File: config.mk
export PLATFORM = asap7
export DESIGN_NAME = flash_id_poll
export DESIGN_NICKNAME = d
export VERILOG_FILES = /design/src/rtl/flash_id_poll.sv
export SDC_FILE = /design/constraint.sdc
export NUM_CORES = 1
export LEC_CHECK = 0
export BUFFER_PORTS_ARGS = -buffer_cell BUFx2_ASAP7_75t_R
export CAP_MARGIN = 25
export CORE_UTILIZATION = 33
export CORNER = WC
export CTS_CLUSTER_DIAMETER = 25
export DETAILED_ROUTE_END_ITERATION = 6
export SETUP_SLACK_MARGIN = 2.0
export SYNTH_ARGS = -nofsm -noshare
export SYNTH_HDL_FRONTEND = slang
export SYNTH_SLANG_ARGS = --single-unit
File: constraint.sdc
# times in ps, capacitances in fF
create_clock -name clk -period 900 [get_ports clk]
set_clock_uncertainty 10 [all_clocks]
set_input_delay 180 -clock clk [delete_from_list [all_inputs] [get_ports clk]]
set_output_delay 180 -clock clk [all_outputs]
set_load 0.5 [all_outputs]
File: src/rtl/flash_id_poll.sv
// Reads the 3-byte JEDEC ID (opcode 9F) through a byte-level SPI engine,
// rejects all-zero / all-ones IDs with spaced retries, and times out a silent engine.
module flash_id_poll #(
  parameter int MAX_RETRY = 3,
  parameter int GAP_CYC   = 1000,
  parameter int TMO_CYC   = 4096
) (
  input  logic        clk,
  input  logic        rst_n,
  input  logic        start,
  output logic        trans_req,
  output logic [7:0]  tx_dout,
  input  logic [7:0]  rx_din,
  input  logic        trans_done,
  output logic        cs_hold,
  output logic        busy,
  output logic [23:0] id_dout,
  output logic        id_vld,
  output logic        id_err
);

  localparam int CNT_MAX = (TMO_CYC > GAP_CYC) ? TMO_CYC : GAP_CYC;
  localparam int CNT_W   = $clog2(CNT_MAX + 1);

  typedef enum logic [2:0] {
    S_IDLE, S_CMD, S_RD0, S_RD1, S_RD2, S_CHK, S_GAP
  } state_t;

  state_t            state, state_nxt;
  logic [CNT_W-1:0]  cnt, cnt_nxt;
  logic [3:0]        retry, retry_nxt;
  logic [23:0]       id_buf, id_buf_nxt;
  logic [23:0]       id_nxt;
  logic [7:0]        tx_nxt;
  logic              req_nxt, vld_nxt, err_nxt;
  logic              tmo_hit;

  // One counter serves both the per-byte timeout and the retry gap; it is
  // cleared whenever a byte request is issued or GAP is entered.
  assign tmo_hit = (cnt == CNT_W'(TMO_CYC - 1));

  assign cs_hold = (state == S_CMD) || (state == S_RD0) ||
                   (state == S_RD1) || (state == S_RD2);
  assign busy    = (state != S_IDLE);

  always_ff @(posedge clk or negedge rst_n) begin
    if (!rst_n) begin
      state     <= S_IDLE;
      cnt       <= '0;
      retry     <= '0;
      id_buf    <= '0;
      id_dout   <= '0;
      trans_req <= 1'b0;
      tx_dout   <= 8'h00;
      id_vld    <= 1'b0;
      id_err    <= 1'b0;
    end else begin
      state     <= state_nxt;
      cnt       <= cnt_nxt;
      retry     <= retry_nxt;
      id_buf    <= id_buf_nxt;
      id_dout   <= id_nxt;
      trans_req <= req_nxt;
      tx_dout   <= tx_nxt;
      id_vld    <= vld_nxt;
      id_err    <= err_nxt;
    end
  end

  always_comb begin
    state_nxt  = state;
    cnt_nxt    = cnt;
    retry_nxt  = retry;
    id_buf_nxt = id_buf;
    id_nxt     = id_dout;
    tx_nxt     = tx_dout;
    req_nxt    = 1'b0;
    vld_nxt    = 1'b0;
    err_nxt    = 1'b0;

    unique case (state)
      S_IDLE: begin
        if (start) begin
          state_nxt = S_CMD;
          req_nxt   = 1'b1;
          tx_nxt    = 8'h9F;
          cnt_nxt   = '0;
        end
      end

      S_CMD, S_RD0, S_RD1, S_RD2: begin
        // A done arriving on the last allowed cycle still wins over the timeout.
        if (trans_done) begin
          unique case (state)
            S_CMD:   state_nxt = S_RD0;
            S_RD0: begin
              state_nxt           = S_RD1;
              id_buf_nxt[23:16]   = rx_din;
            end
            S_RD1: begin
              state_nxt           = S_RD2;
              id_buf_nxt[15:8]    = rx_din;
            end
            default: begin
              state_nxt           = S_CHK;
              id_buf_nxt[7:0]     = rx_din;
            end
          endcase
          if (state != S_RD2) begin
            req_nxt = 1'b1;
            tx_nxt  = 8'hFF;
          end
          cnt_nxt = '0;
        end else if (tmo_hit) begin
          state_nxt = S_IDLE;
          err_nxt   = 1'b1;
          retry_nxt = '0;
          cnt_nxt   = '0;
        end else begin
          cnt_nxt = cnt + CNT_W'(1);
        end
      end

      S_CHK: begin
        if ((id_buf != 24'h000000) && (id_buf != 24'hFFFFFF)) begin
          id_nxt    = id_buf;
          vld_nxt   = 1'b1;
          retry_nxt = '0;
          state_nxt = S_IDLE;
        end else if (int'(retry) < MAX_RETRY) begin
          retry_nxt = retry + 4'd1;
          cnt_nxt   = '0;
          state_nxt = S_GAP;
        end else begin
          err_nxt   = 1'b1;
          retry_nxt = '0;
          state_nxt = S_IDLE;
        end
      end

      S_GAP: begin
        if (cnt == CNT_W'(GAP_CYC - 1)) begin
          state_nxt = S_CMD;
          req_nxt   = 1'b1;
          tx_nxt    = 8'h9F;
          cnt_nxt   = '0;
        end else begin
          cnt_nxt = cnt + CNT_W'(1);
        end
      end

      default: state_nxt = S_IDLE;
    endcase
  end

endmodule

Word-level counts from Yosys, hierarchy flattened
Cells that the tools add are included.
{ "totals": {"regBits": 79, "in_bits": 12, "wordCells": 91, "output_inout_bits": 37} }
{ "op_classes": {"reduce_logical": 20, "magnitude_cmp": 1, "add_sub_neg": 2, "mux": 37, "eq_ne": 19, "n_bitwise": 1} }
{ "ops": {"columns": ["op", "count"], "rows": [
  ["13-bit 2-to-1 mux", 6],
  ["13-bit case mux with 4 select lines", 1],
  ["8-bit 2-to-1 mux", 4],
  ["24-bit inequality test (second input constant)", 1],
  ["8-bit case mux with 3 select lines", 1],
  ["24-bit nonzero test", 1],
  ["3-bit 2-to-1 mux", 6],
  ["4-bit 2-to-1 mux", 4],
  ["2-bit inequality test (second input constant)", 8],
  ["3-bit AND reduction", 5],
  ["13-bit by 1-bit adder with 13-bit output (second input constant)", 1],
  ["13-bit by 10-bit == test with 1-bit output (second input constant)", 1],
  ["13-bit by 12-bit == test with 1-bit output (second input constant)", 1],
  ["3-bit case mux with 4 select lines", 1],
  ["1-bit 2-to-1 mux", 10],
  ["3-bit == test (second input constant)", 3],
  ["3-bit case mux with 3 select lines", 1],
  ["4-bit case mux with 2 select lines", 1],
  ["3-bit by 2-bit == test with 1-bit output (second input constant)", 2],
  ["3-bit inequality test (second input constant)", 2],
  ["3-bit nonzero test", 2],
  ["5-bit AND reduction", 1],
  ["4-bit by 1-bit adder with 4-bit output (second input constant)", 1],
  ["4-bit by 2-bit less-than comparator with 1-bit output (second input constant)", 1],
  ["13 further kinds", 15]
]} }

Longest topological paths before layout
Gate-level depths: netlist of the first run.
{ "depth": {"depth_word": 4, "depth_mapped": 8, "depth_no_buf": 6} }

Worst setup path before layout of the first run
Ideal clock, no wire load.
{ "synth_path": {"path_type": "flip-flop to flip-flop", "from": "reg id_buf[19]", "to": "reg id_dout[8]", "required_time_ps": 852.1, "path_buffers": 2, "arrival_ps": 448.0, "period_less_slack_ps": 495.9, "path_stages_with_launch": 9, "setup_ps": 37.9, "setup_slack_ps": 404.1, "path_cell_list": "DFFASRHQNx1 -> OR4x1 -> OR5x1 -> NOR3x1 -> OR5x1 -> BUFx3 -> INVx2 -> BUFx3 -> AOI21x1"} }
{ "synth_via": {"elab_chain_cells": 3, "elab_cells_between_ends": 4, "classes_between": "1 x eq/ne; 3 x reduce/logical"} }
{ "synth_rtl": {"columns": ["item", "line", "source"], "rows": [
  ["start, declared", "32", "logic [23:0] id_buf, id_buf_nxt;"],
  ["start signal, assigned", "61", "id_buf <= id_buf_nxt;"],
  ["24-bit inequality test / 24-bit nonzero test (equally long branches)", "125", "if ((id_buf != 24'h000000) && (id_buf != 24'hFFFFFF)) begin"],
  ["1-bit logical AND *", "125", null],
  ["2-bit AND reduction (no line) *", null, null],
  ["end signal, assigned", "62", "id_dout <= id_nxt;"],
  ["end, declared", "17", "output logic [23:0] id_dout,"]
]} }
Every way passes the cells marked *; elsewhere a longest branch is shown, timed or not.
A chain may end at the register's enable or synchronous reset.

Worst setup path after layout of the first run
{ "layout_path": {"from": "reg state[0]", "to": "out cs_hold"} }
{ "layout_via": {"elab_chain_cells": 4, "elab_cells_between_ends": 7, "classes_between": "4 x eq/ne; 3 x reduce/logical"} }
{ "layout_rtl": {"columns": ["item", "line", "source"], "rows": [
  ["start, declared", "29", "state_t state, state_nxt;"],
  ["start signal, assigned", "58", "state <= state_nxt;"],
  ["3-bit by 1-bit == test with 1-bit output / 3-bit by 2-bit == test with 1-bit output (equally long branches)", "42", "assign cs_hold = (state == S_CMD) || (state == S_RD0) ||"],
  ["1-bit logical OR (2 in a row)", "42", null],
  ["1-bit logical OR *", "43", "(state == S_RD1) || (state == S_RD2);"],
  ["end, declared", "15", "output logic cs_hold,"]
]} }
Marks and branches as above.

==> impl_results.md, run 1 <==
- Status: completed
- H-Tree Depth: 3
- Setup TNS: 0 ps
- Clk sinks: 71
- Final period util: 66.2%
- HPWL Detailed: 731 um
- Setup Viol. Count Final: 0
- Chip height: 14.6 um
- Clk buf depth: 2
- # resized after CTS: 0
- Yosys reg bits: 71
- Critical Path Fanout Max: 11
- Starting Density: 33.7%
- Gate power share: 41.2%
- Max Cap Viol: 0
- Post-synth cell types: 29
- Routed WL: 1.02 mm
- # rows: 46
- Sw Share: 36.0%
- Final Critical Period: 596 ps
- Die span in x: 14.6 um
- Switch Pwr: 0.122 mW
- Via Count: 3531
- Slowest stage cell, crit path: DFFASRHQNx1
- Drc violations: 0
- Die area: 214 sq um
- Global Route Usage Sum: 6.19%
- Total congestion overflow: 0
- Clock Tree Root: BUFx4
- Tightest Pin Transition: 231 ps
- Type of the most critical hold path: reg -> reg
- Post-Syn Instances: 359
- Drt pass-1 iters: 3
- Share of the synthesized area in the top cell type: 51.1%
- Most frequent cell after synthesis: DFFASRHQNx1
- Cell Chain, Critical Path: AND2x2 > XNOR2x2 > INVx1 > BUFx2
- # hold bufs at CTS: 0
- Cell Area, Synth: 52.7 sq um
- Hold Slack: 76.3 ps
- Avg WL per Cell: 1.82 um
- Seq/Total Area, Yosys: 51.1%
- Hold Fails Final Rpt: 0
- Mean Syn Cell Area: 0.147 sq um
- Critical path class: reg -> out
- CP bufs+invs: 2
- Arr. time, crit path: 406 ps
- Largest net degree at the start of global routing: 45
- Slew Limit Fails: 0
- Area of the multi-input gates: 21.2 sq um
- Crit path max-delay family: flip-flops
- Clock Power Share: 14.2%
- Post-CTS setup buffers: 0
- Vias/cell: 6.32
- Number of global-route vias before repair: 3249
- Warnings from Yosys: 1
- Synth area leader: DFFASRHQNx1
- GP Congestion: 0.525
- Fillers: 794
- PD cells: 5530 mW/mm^2
- Layout cell share with drive strength beyond 1: 27.4%
- CTS buffer count: 9
- Required time of the critical path: 710 ps
- Antenna fix cells: 0
- Worst VDD drop: 0.00112 V
- Most used flip-flop cell after synthesis: DFFASRHQNx1
- Worst slew margin: 27.9%
- Clk pin slew, worst setup/hold paths: 34 ps
- Layout Nets: 475
- FF+latch area: 26.9 sq um
- Synth async-reset ratio: 100%
- Maximum clock rate: 1.68 GHz
- Worst skew pair latency: 93 ps
- CTS tree: done
- Routed Antenna Nets: 0
- Area after DPL: 59.8 sq um
- RSZ-0062 raised after global routing: false
- Num ports: 49
- Synth top cells by count: DFFASRHQNx1 (71), INVx1 (51), AOI21x1 (32)
- Setup crit end kind: output pin
- Wire length of the first global-routing pass: 1.67 mm
- Core Box Area: 156 sq um
- Leakage power: 512 nW
- PortBufs: 48
- Internal power component: 0.217 mW
- Crit start category: flop
- Syn-to-layout area delta: 16.6%
- Max incr delay on CP: 144 ps
- DRT iter0 DRCs: 76
- Post-route cell area: 61.4 sq um
- Area contributors post-synth: DFFASRHQNx1 (51%), AOI21x1 (7.1%), AND2x2 (4.3%)
- Part of the power in registers: 44.6%
==> worst reg2reg max path, stage delays in order (launching register included) <==
cell,delay [ps]
DFFASRHQNx1,124
AND4x1,42
AND5x1,37
AND3x1,28
OR5x1,83
BUFx2,97
OA211x2,112
OAI22x1,22
==> cell families (layout without fill, tap and decap cells) <==
kind of cell | Yosys count | in the layout | share of synthesized area, %
AOI/OAI and AO/OA | 95 | 95 | 19.8
DFF | 71 | 71 | 51.1
xor gates and xnor gates | 3 | 3 | 0.913
other | 1 | 71 | 0.0830
buffers and inverters | 79 | 117 | 8.66
and+or+nand+nor | 110 | 110 | 19.4
==> sequential cells by signal, indices dropped and copies added (netlist names) <==
register and cells:
cnt 13, id_buf 24, id_dout 24, id_err 1, id_vld 1, retry 2, state 3, trans_req 1
tx_dout 2
==> power groups by stage <==
stage | sequential [mW] | clock [mW] | combinational (mW)
final | 0.151 | 0.0483 | 0.140
after detailed placement | 0.153 | 0 | 0.141
after floorplan | 0.143 | 0 | 0.122
after global routing | 0.154 | 0.0514 | 0.149
after CTS | 0.151 | 0.0491 | 0.141
after global placement | 0.153 | 0 | 0.140
==> final timing paths <==
check	from	endpoint	slack, ps	cells after the start
worst max-delay path	state[0]	cs_hold	304	4
worst min-delay path	tx_dout[6]	tx_dout[6]	76	1
worst max register to register	id_buf[18]	cnt[9]	305	7
worst min register to register	tx_dout[6]	tx_dout[6]	76	1
max in group asynchronous	rst_n	id_buf[17]	578	2
min in group asynchronous	rst_n	cnt[7]	108	1
==> metal layers <==
layer / vias to the layer above / routed length, um / global-route usage [%]
M6: 0 / 0 / 0
M7: - / 0 / 0
M5: 0 / 46 / 2.75
M4: 44 / 71 / 1.84
M3: 186 / 473 / 11.3
M2: 1975 / 429 / 14.6
M1: 1326 / - / -
==> through the flow <==
step | setup slack, ps | power, mW | std cells | util (%)
2_1_floorplan | 404 | 0.266 | 429 | -
3_3_place_gp | 323 | 0.292 | 544 | 38.3
3_5_place_dp | 318 | 0.294 | 544 | 38.3
4_1_cts | 301 | 0.342 | 559 | 39.3
5_1_grt | 287 | 0.355 | 559 | 39.3
6_report | 304 | 0.339 | 559 | 39.3
==> cell type report <==
class,count,share of cell area (%)
tap,92,4.37
multi-input combinational,208,34.4
sequential,71,43.8
inverter,52,3.73
clock inverter,2,0.285
clock buffer,13,2.35
tie,71,5.06
timing repair buffer,50,5.96
==> cells in the final DEF (no fill, tap or decap), types with 2 or more instances in the layout <==
cell         Yosys  layout
DFFASRHQNx1     71      71
TIEHIx1          1      71
INVx1           51      51
BUFx2           20      51
AOI21x1         32      32
AND2x2          26      26
NOR2x1          22      22
NAND2x1         19      19
AO21x1          19      19
OA21x2          16      16
OA211x2         13      13
OR3x1           11      11
BUFx4            0       9
OR4x1            7       7
OR5x1            6       6
AND4x1           6       6
AND3x1           6       6
OAI21x1          6       6
OAI22x1          5       5
XNOR2x2          3       3
AND5x1           3       3
NOR3x1           2       2
AO32x1           2       2
OR2x2            2       2
INVx4            0       2
No activity file was read; power rests on OpenSTA's default activity.
==> run 2, diff against run 1 <==
==> constraint.sdc (replaced) <==
# times in ps, capacitances in fF
create_clock -name clk -period 523 [get_ports clk]
set_clock_uncertainty 10 [all_clocks]
set_input_delay 104.6 -clock clk [delete_from_list [all_inputs] [get_ports clk]]
set_output_delay 104.6 -clock clk [all_outputs]
set_load 0.5 [all_outputs]
==> impl_results.md, run 2 (same netlist as run 1, synthesis figures left out) <==
- Status: completed (unchanged)
- PD cells: 9630 mW/mm^2 (was 5530 mW/mm^2)
- Largest net degree at the start of global routing: 40 (was 45)
- HPWL Detailed: 781 um (was 731 um)
- Via Count: 3723 (was 3531)
- Routed WL: 1.07 mm (was 1.02 mm)
- FF+latch area: 26.9 sq um (unchanged)
- Syn-to-layout area delta: 23.6% (was 16.6%)
- PortBufs: 48 (unchanged)
- Maximum clock rate: 1.96 GHz
- Cell Chain, Critical Path: OR4x1 > OR5x1 > NOR3x1 > OR5x1 > BUFx6f > INVx2 > BUFx5 > AOI21x1 (was AND2x2 > XNOR2x2 > INVx1 > BUFx2)
- Crit start category: flop (unchanged)
- Global Route Usage Sum: 6.33% (was 6.19%)
- Hold Fails Final Rpt: 0 (unchanged)
- GP Congestion: 0.534 (was 0.525)
- Hold Slack: 21.9 ps (was 76.3 ps)
- Routed Antenna Nets: 0 (unchanged)
- Required time of the critical path: 575 ps (was 710 ps)
- Final Critical Period: 511 ps
- Commonest cells after routing, fill and taps aside: BUFx2 (83), DFFASRHQNx1 (71), TIEHIx1 (71), INVx1 (51), AOI21x1 (32) (was DFFASRHQNx1 (71), TIEHIx1 (71), INVx1 (51), BUFx2 (51), AOI21x1 (32))
- Post-route cell area: 65.1 sq um (was 61.4 sq um)
- Type of the most critical hold path: in -> async (was reg -> reg)
- Drc violations: 0 (unchanged)
- Worst slew margin: 37.0% (was 27.9%)
- Clock Tree Root: BUFx4 (unchanged)
- RSZ-0062 raised after global routing: true (was false)
- CTS tree: done (unchanged)
- Total congestion overflow: 0 (unchanged)
- Die area: 214 sq um (unchanged)
- Slew Limit Fails: 0 (unchanged)
- Number of global-route vias before repair: 3419 (was 3249)
- Largest regs: id_buf: 24 flops, id_dout: 24 flops, cnt: 13 flops (unchanged)
- Core Box Area: 156 sq um (unchanged)
- Area after DPL: 62.8 sq um (was 59.8 sq um)
- Final core occ: 41.7% (was 39.3%)
- Die span in x: 14.6 um (unchanged)
- Layout cell share with drive strength beyond 1: 33.4% (was 27.4%)
- Arr. time, crit path: 563 ps (was 406 ps)
- # hold bufs at CTS: 0 (unchanged)
- H-Tree Depth: 3 (unchanged)
- Commonest non-fill, non-tap cell in the layout: BUFx2
- Max Cap Viol: 0 (unchanged)
- Setup crit end kind: flop (was output pin)
- CTS buffer count: 9 (unchanged)
- Clk pin slew, worst setup/hold paths: 36 ps (was 34 ps)
- Max incr delay on CP: 109 ps (was 144 ps)
- Vias/cell: 6.19 (was 6.32)
- Crit-path most repeated cell: OR5x1
- Final period util: 97.6%
- Slowest stage cell, crit path: DFFASRHQNx1 (unchanged)
- Drt pass-1 iters: 3 (unchanged)
- DRT iter0 DRCs: 63 (was 76)
- Clk buf depth: 2 (unchanged)
- Tightest Pin Transition: 202 ps (was 231 ps)
- Area of the multi-input gates: 21.2 sq um (unchanged)
- Leakage power: 584 nW (was 512 nW)
- Chip height: 14.6 um (unchanged)
- Setup TNS: 0 ps (unchanged)
- Starting Density: 33.7% (unchanged)
- Final std cells w/o fill: 601 (was 559)
- Worst skew pair latency: 94 ps (was 93 ps)
- Critical path class: reg -> reg (was reg -> out)
- Layout Nets: 516 (was 475)
- Fillers: 823 (was 794)
- # rows: 46 (unchanged)
- Critical Path Fanout Max: 19 (was 11)
- Antenna fix cells: 0 (unchanged)
- Wire length of the first global-routing pass: 1.71 mm (was 1.67 mm)
- Num ports: 49 (unchanged)
- Post-Place Cells: 582 (was 544)
- Setup Viol. Count Final: 0 (unchanged)
- Avg WL per Cell: 1.78 um (was 1.82 um)
- Worst VDD drop: 0.00205 V (was 0.00112 V)
- Clk sinks: 71 (unchanged)
-- run 2: layout make-up --
class                   instances  area share, %
well taps                      92           4.12
flip-flops and latches         71           41.3
clock inverters                 2          0.314
tie cells                      71           4.77
clock buffers                  14           2.89
multi-input cells             208           32.5
inverters                      52           3.52
repair buffers                 91           10.5
-- run 2: worst paths after layout --
kind                       cells after the start  startpoint  slack [ps]           to
setup / recovery                               8  id_buf[19]          12  id_dout[13]
hold / removal                                 1       rst_n          22       cnt[9]
max in group asynchronous                      2       rst_n         326     state[0]
min in group clk                               2   rx_din[7]          33   id_buf[23]
setup reg to reg                               8  id_buf[19]          12  id_dout[13]
hold reg to reg                                1  tx_dout[6]          73   tx_dout[6]
-- run 2: per-layer routing --
metal / vias up / global-route usage, % / wire (um)
M4: 42 / 1.82 / 83
M5: 0 / 2.85 / 40
M2: 2085 / 14.7 / 434
M1: 1409 / - / -
M3: 187 / 11.8 / 512
M7: - / 0 / 0
M6: 0 / 0 / 0
-- run 2: repair_timing --
item / 4_1_cts / 5_1_grt
gates resized for setup: 0 / 1
setup buffers: 0 / 3
setup endpoints to repair: 0 / 22
-- run 2: power by group --
group	switching [mW]	total [mW]	internal, mW
registers	0.0439	0.243	0.198
logic	0.130	0.284	0.154
clock network	0.0456	0.101	0.0549
-- run 2: worst max-delay path, delay by kind of cell (launching register included) --
kind	cells	cell delay (ps)
flip-flops	1	109
AO/OA/AOI/OAI	1	23
AND/OR/NAND/NOR	4	222
buffers and inverters	3	111
-- run 2: per-stage QoR --
stage	setup WS (ps)	power, mW
floorplan	27.1	0.457
global placement	22.9	0.525
detailed placement	12.7	0.528
CTS	4.38	0.628
global route	0.0326	0.653
finish	12.4	0.627
==> run 3, diff against run 2 <==
--- a/config.mk
+++ b/config.mk
@@ -7,10 +7,11 @@
 export LEC_CHECK = 0
 export BUFFER_PORTS_ARGS = -buffer_cell BUFx2_ASAP7_75t_R
 export CAP_MARGIN = 25
-export CORE_UTILIZATION = 33
+export CORE_UTILIZATION = 50
 export CORNER = WC
 export CTS_CLUSTER_DIAMETER = 25
 export DETAILED_ROUTE_END_ITERATION = 6
+export PLACE_DENSITY = 0.74
 export SETUP_SLACK_MARGIN = 2.0
 export SYNTH_ARGS = -nofsm -noshare
 export SYNTH_HDL_FRONTEND = slang
==> impl_results.md, run 3 (same netlist as run 1, synthesis figures left out) <==
- Status: completed (unchanged)
- Crit path max-delay family: simple AND/OR/NAND/NOR gates (unchanged)
- Layout cell share with drive strength beyond 1: 31.8% (was 33.4%)
- Wire length of the first global-routing pass: 1.59 mm (was 1.71 mm)
- Crit start category: flop (unchanged)
- Starting Density: 51.7% (was 33.7%)
- Routed WL: 956 um (was 1.07 mm)
- Leakage power: 555 nW (was 584 nW)
- Slowest stage cell, crit path: DFFASRHQNx1 (unchanged)
- # resized after CTS: 0 (unchanged)
- Critical Path Fanout Max: 25 (was 19)
- Worst skew pair latency: 98 ps (was 94 ps)
- Worst VDD drop: 0.00340 V (was 0.00205 V)
- Via Count: 3649 (was 3723)
- Fillers: 527 (was 823)
- Max Cap Viol: 0 (unchanged)
- Largest net degree at the start of global routing: 43 (was 40)
- Die span in x: 12.3 um (was 14.6 um)
- Setup Viol. Count Final: 0 (unchanged)
- Pre-CTS setup slack: 27.0 ps (was 12.7 ps)
- Number of global-route vias before repair: 3343 (was 3419)
- Area of the multi-input gates: 21.2 sq um (unchanged)
- Clock Tree Root: BUFx2 (was BUFx4)
- Slew Limit Fails: 0 (unchanged)
- Avg WL per Cell: 1.67 um (was 1.78 um)
- RSZ-0062 raised after global routing: false (was true)
- Largest regs: id_buf: 24 flops, id_dout: 24 flops, cnt: 13 flops (unchanged)
- Clk buf depth: 2 (unchanged)
- Total congestion overflow: 0 (unchanged)
- Clk sinks: 71 (unchanged)
- Commonest cells after routing, fill and taps aside: BUFx2 (82), DFFASRHQNx1 (71), TIEHIx1 (71), INVx1 (51), AOI21x1 (32) (was BUFx2 (83), DFFASRHQNx1 (71), TIEHIx1 (71), INVx1 (51), AOI21x1 (32))
- Setup TNS: 0 ps (unchanged)
- DRT iter0 DRCs: 68 (was 63)
- Maximum clock rate: 1.97 GHz (was 1.96 GHz)
- Type of the most critical hold path: in -> async (unchanged)
- Routed Antenna Nets: 0 (unchanged)
- Setup crit start: id_buf[3] (was id_buf[19])
- Chip height: 12.3 um (was 14.6 um)
- Final Critical Period: 507 ps (was 511 ps)
- Hold Fails Final Rpt: 0 (unchanged)
- Hold Slack: 13.5 ps (was 21.9 ps)
- Max incr delay on CP: 125 ps (was 109 ps)
- HPWL Detailed: 713 um (was 781 um)
- H-Tree Depth: 3 (unchanged)
- Final period util: 96.9% (was 97.6%)
- CTS tree: done (unchanged)
- CTS buffer count: 9 (unchanged)
- Core Box Area: 102 sq um (was 156 sq um)
- FF+latch area: 26.9 sq um (unchanged)
- Global Route Usage Sum: 8.12% (was 6.33%)
- Arr. time, crit path: 562 ps (was 563 ps)
- Setup crit end kind: flop (unchanged)
- Drc violations: 0 (unchanged)
- Required time of the critical path: 579 ps (was 575 ps)
- Worst slew margin: 35.4% (was 37.0%)
- Vias/cell: 6.39 (was 6.19)
- Clk pin slew, worst setup/hold paths: 58 ps (was 36 ps)
- Drt pass-1 iters: 4 (was 3)
- Post-route setup slack: 16.1 ps (was 12.4 ps)
- CP bufs+invs: 1 (was 3)
- Antenna fix cells: 0 (unchanged)
- Area after DPL: 61.5 sq um (was 62.8 sq um)
- Commonest non-fill, non-tap cell in the layout: BUFx2 (unchanged)
- Layout Nets: 504 (was 516)
- Die area: 150 sq um (was 214 sq um)
- Post-route cell area: 63.2 sq um (was 65.1 sq um)
- Num ports: 49 (unchanged)
- Cell Chain, Critical Path: AND4x1 > AND5x1 > AND3x1 > OR5x1 > BUFx6f > OA211x2 > OAI22x1 (was OR4x1 > OR5x1 > NOR3x1 > OR5x1 > BUFx6f > INVx2 > BUFx5 > AOI21x1)
- Tightest Pin Transition: 207 ps (was 202 ps)
- Critical register-to-register path startpoint: id_buf[3] (was id_buf[19])
- Critical path class: reg -> reg (unchanged)
- PD cells: 9420 mW/mm^2 (was 9630 mW/mm^2)
- Syn-to-layout area delta: 19.9% (was 23.6%)
- GP Congestion: 0.546 (was 0.534)
- PortBufs: 48 (unchanged)
- # rows: 37 (was 46)
## run 3: changes by cell type in the layout (fill, tap and decap cells not counted), sizes merged
cell / previous run / this run
BUF: 105 / 91
INV: 54 / 56
## run 3: final timing paths
check | endpoint | slack, ps | depth (start not counted)
worst min register to register | tx_dout[6] | 73 | 1
worst max-delay path | cnt[8] | 16 | 7
max in group asynchronous | id_dout[15] | 349 | 2
worst max register to register | cnt[8] | 16 | 7
worst min-delay path | id_dout[12] | 13 | 1
min in group clk | id_buf[20] | 23 | 2
## run 3: layout make-up
type	count	area share, %
inverters	52	3.62
well taps	74	3.42
tie cells	71	4.92
flip-flops and latches	71	42.6
clock inverters	4	0.508
repair buffers	79	9.53
clock buffers	12	1.92
multi-input cells	208	33.5
## run 3: metrics by stage
stage | util [%] | instances | total power, mW
after global placement | 60.3 | 553 | 0.516
after floorplan | - | 429 | 0.457
after detailed placement | 60.3 | 553 | 0.521
after CTS | 61.8 | 569 | 0.597
final | 62.0 | 571 | 0.595
after global routing | 62.0 | 571 | 0.621
## run 3: what timing repair did
item,4_1_cts,5_1_grt
setup buffers,0,2
hold buffers,0,0
endpoints found under the setup margin,0,1
## run 3: worst register-to-register path: stages, from the launching register on
cell and delay (ps):
DFFASRHQNx1 125, AND4x1 42, AND5x1 39, AND3x1 27, OR5x1 92, BUFx6f 50, OA211x2 71, OAI22x1 21
## run 3: layer usage
metal	up-vias	GRT usage, %	share of wire [%]	routed length, um
M1	1385	-	-	-
M2	2025	18.8	37	358
M3	190	15.8	50	474
M4	43	2.31	8.9	85
M5	3	3.16	3.9	37
M6	3	0	0	0
M7	-	0	0	0
## run 3: power by group
part	switching, mW	leakage, nW	total [mW]	internal [mW]
sequential	0.0457	169	0.244	0.198
clock	0.0448	24.3	0.0776	0.0327
combinational	0.124	362	0.274	0.149
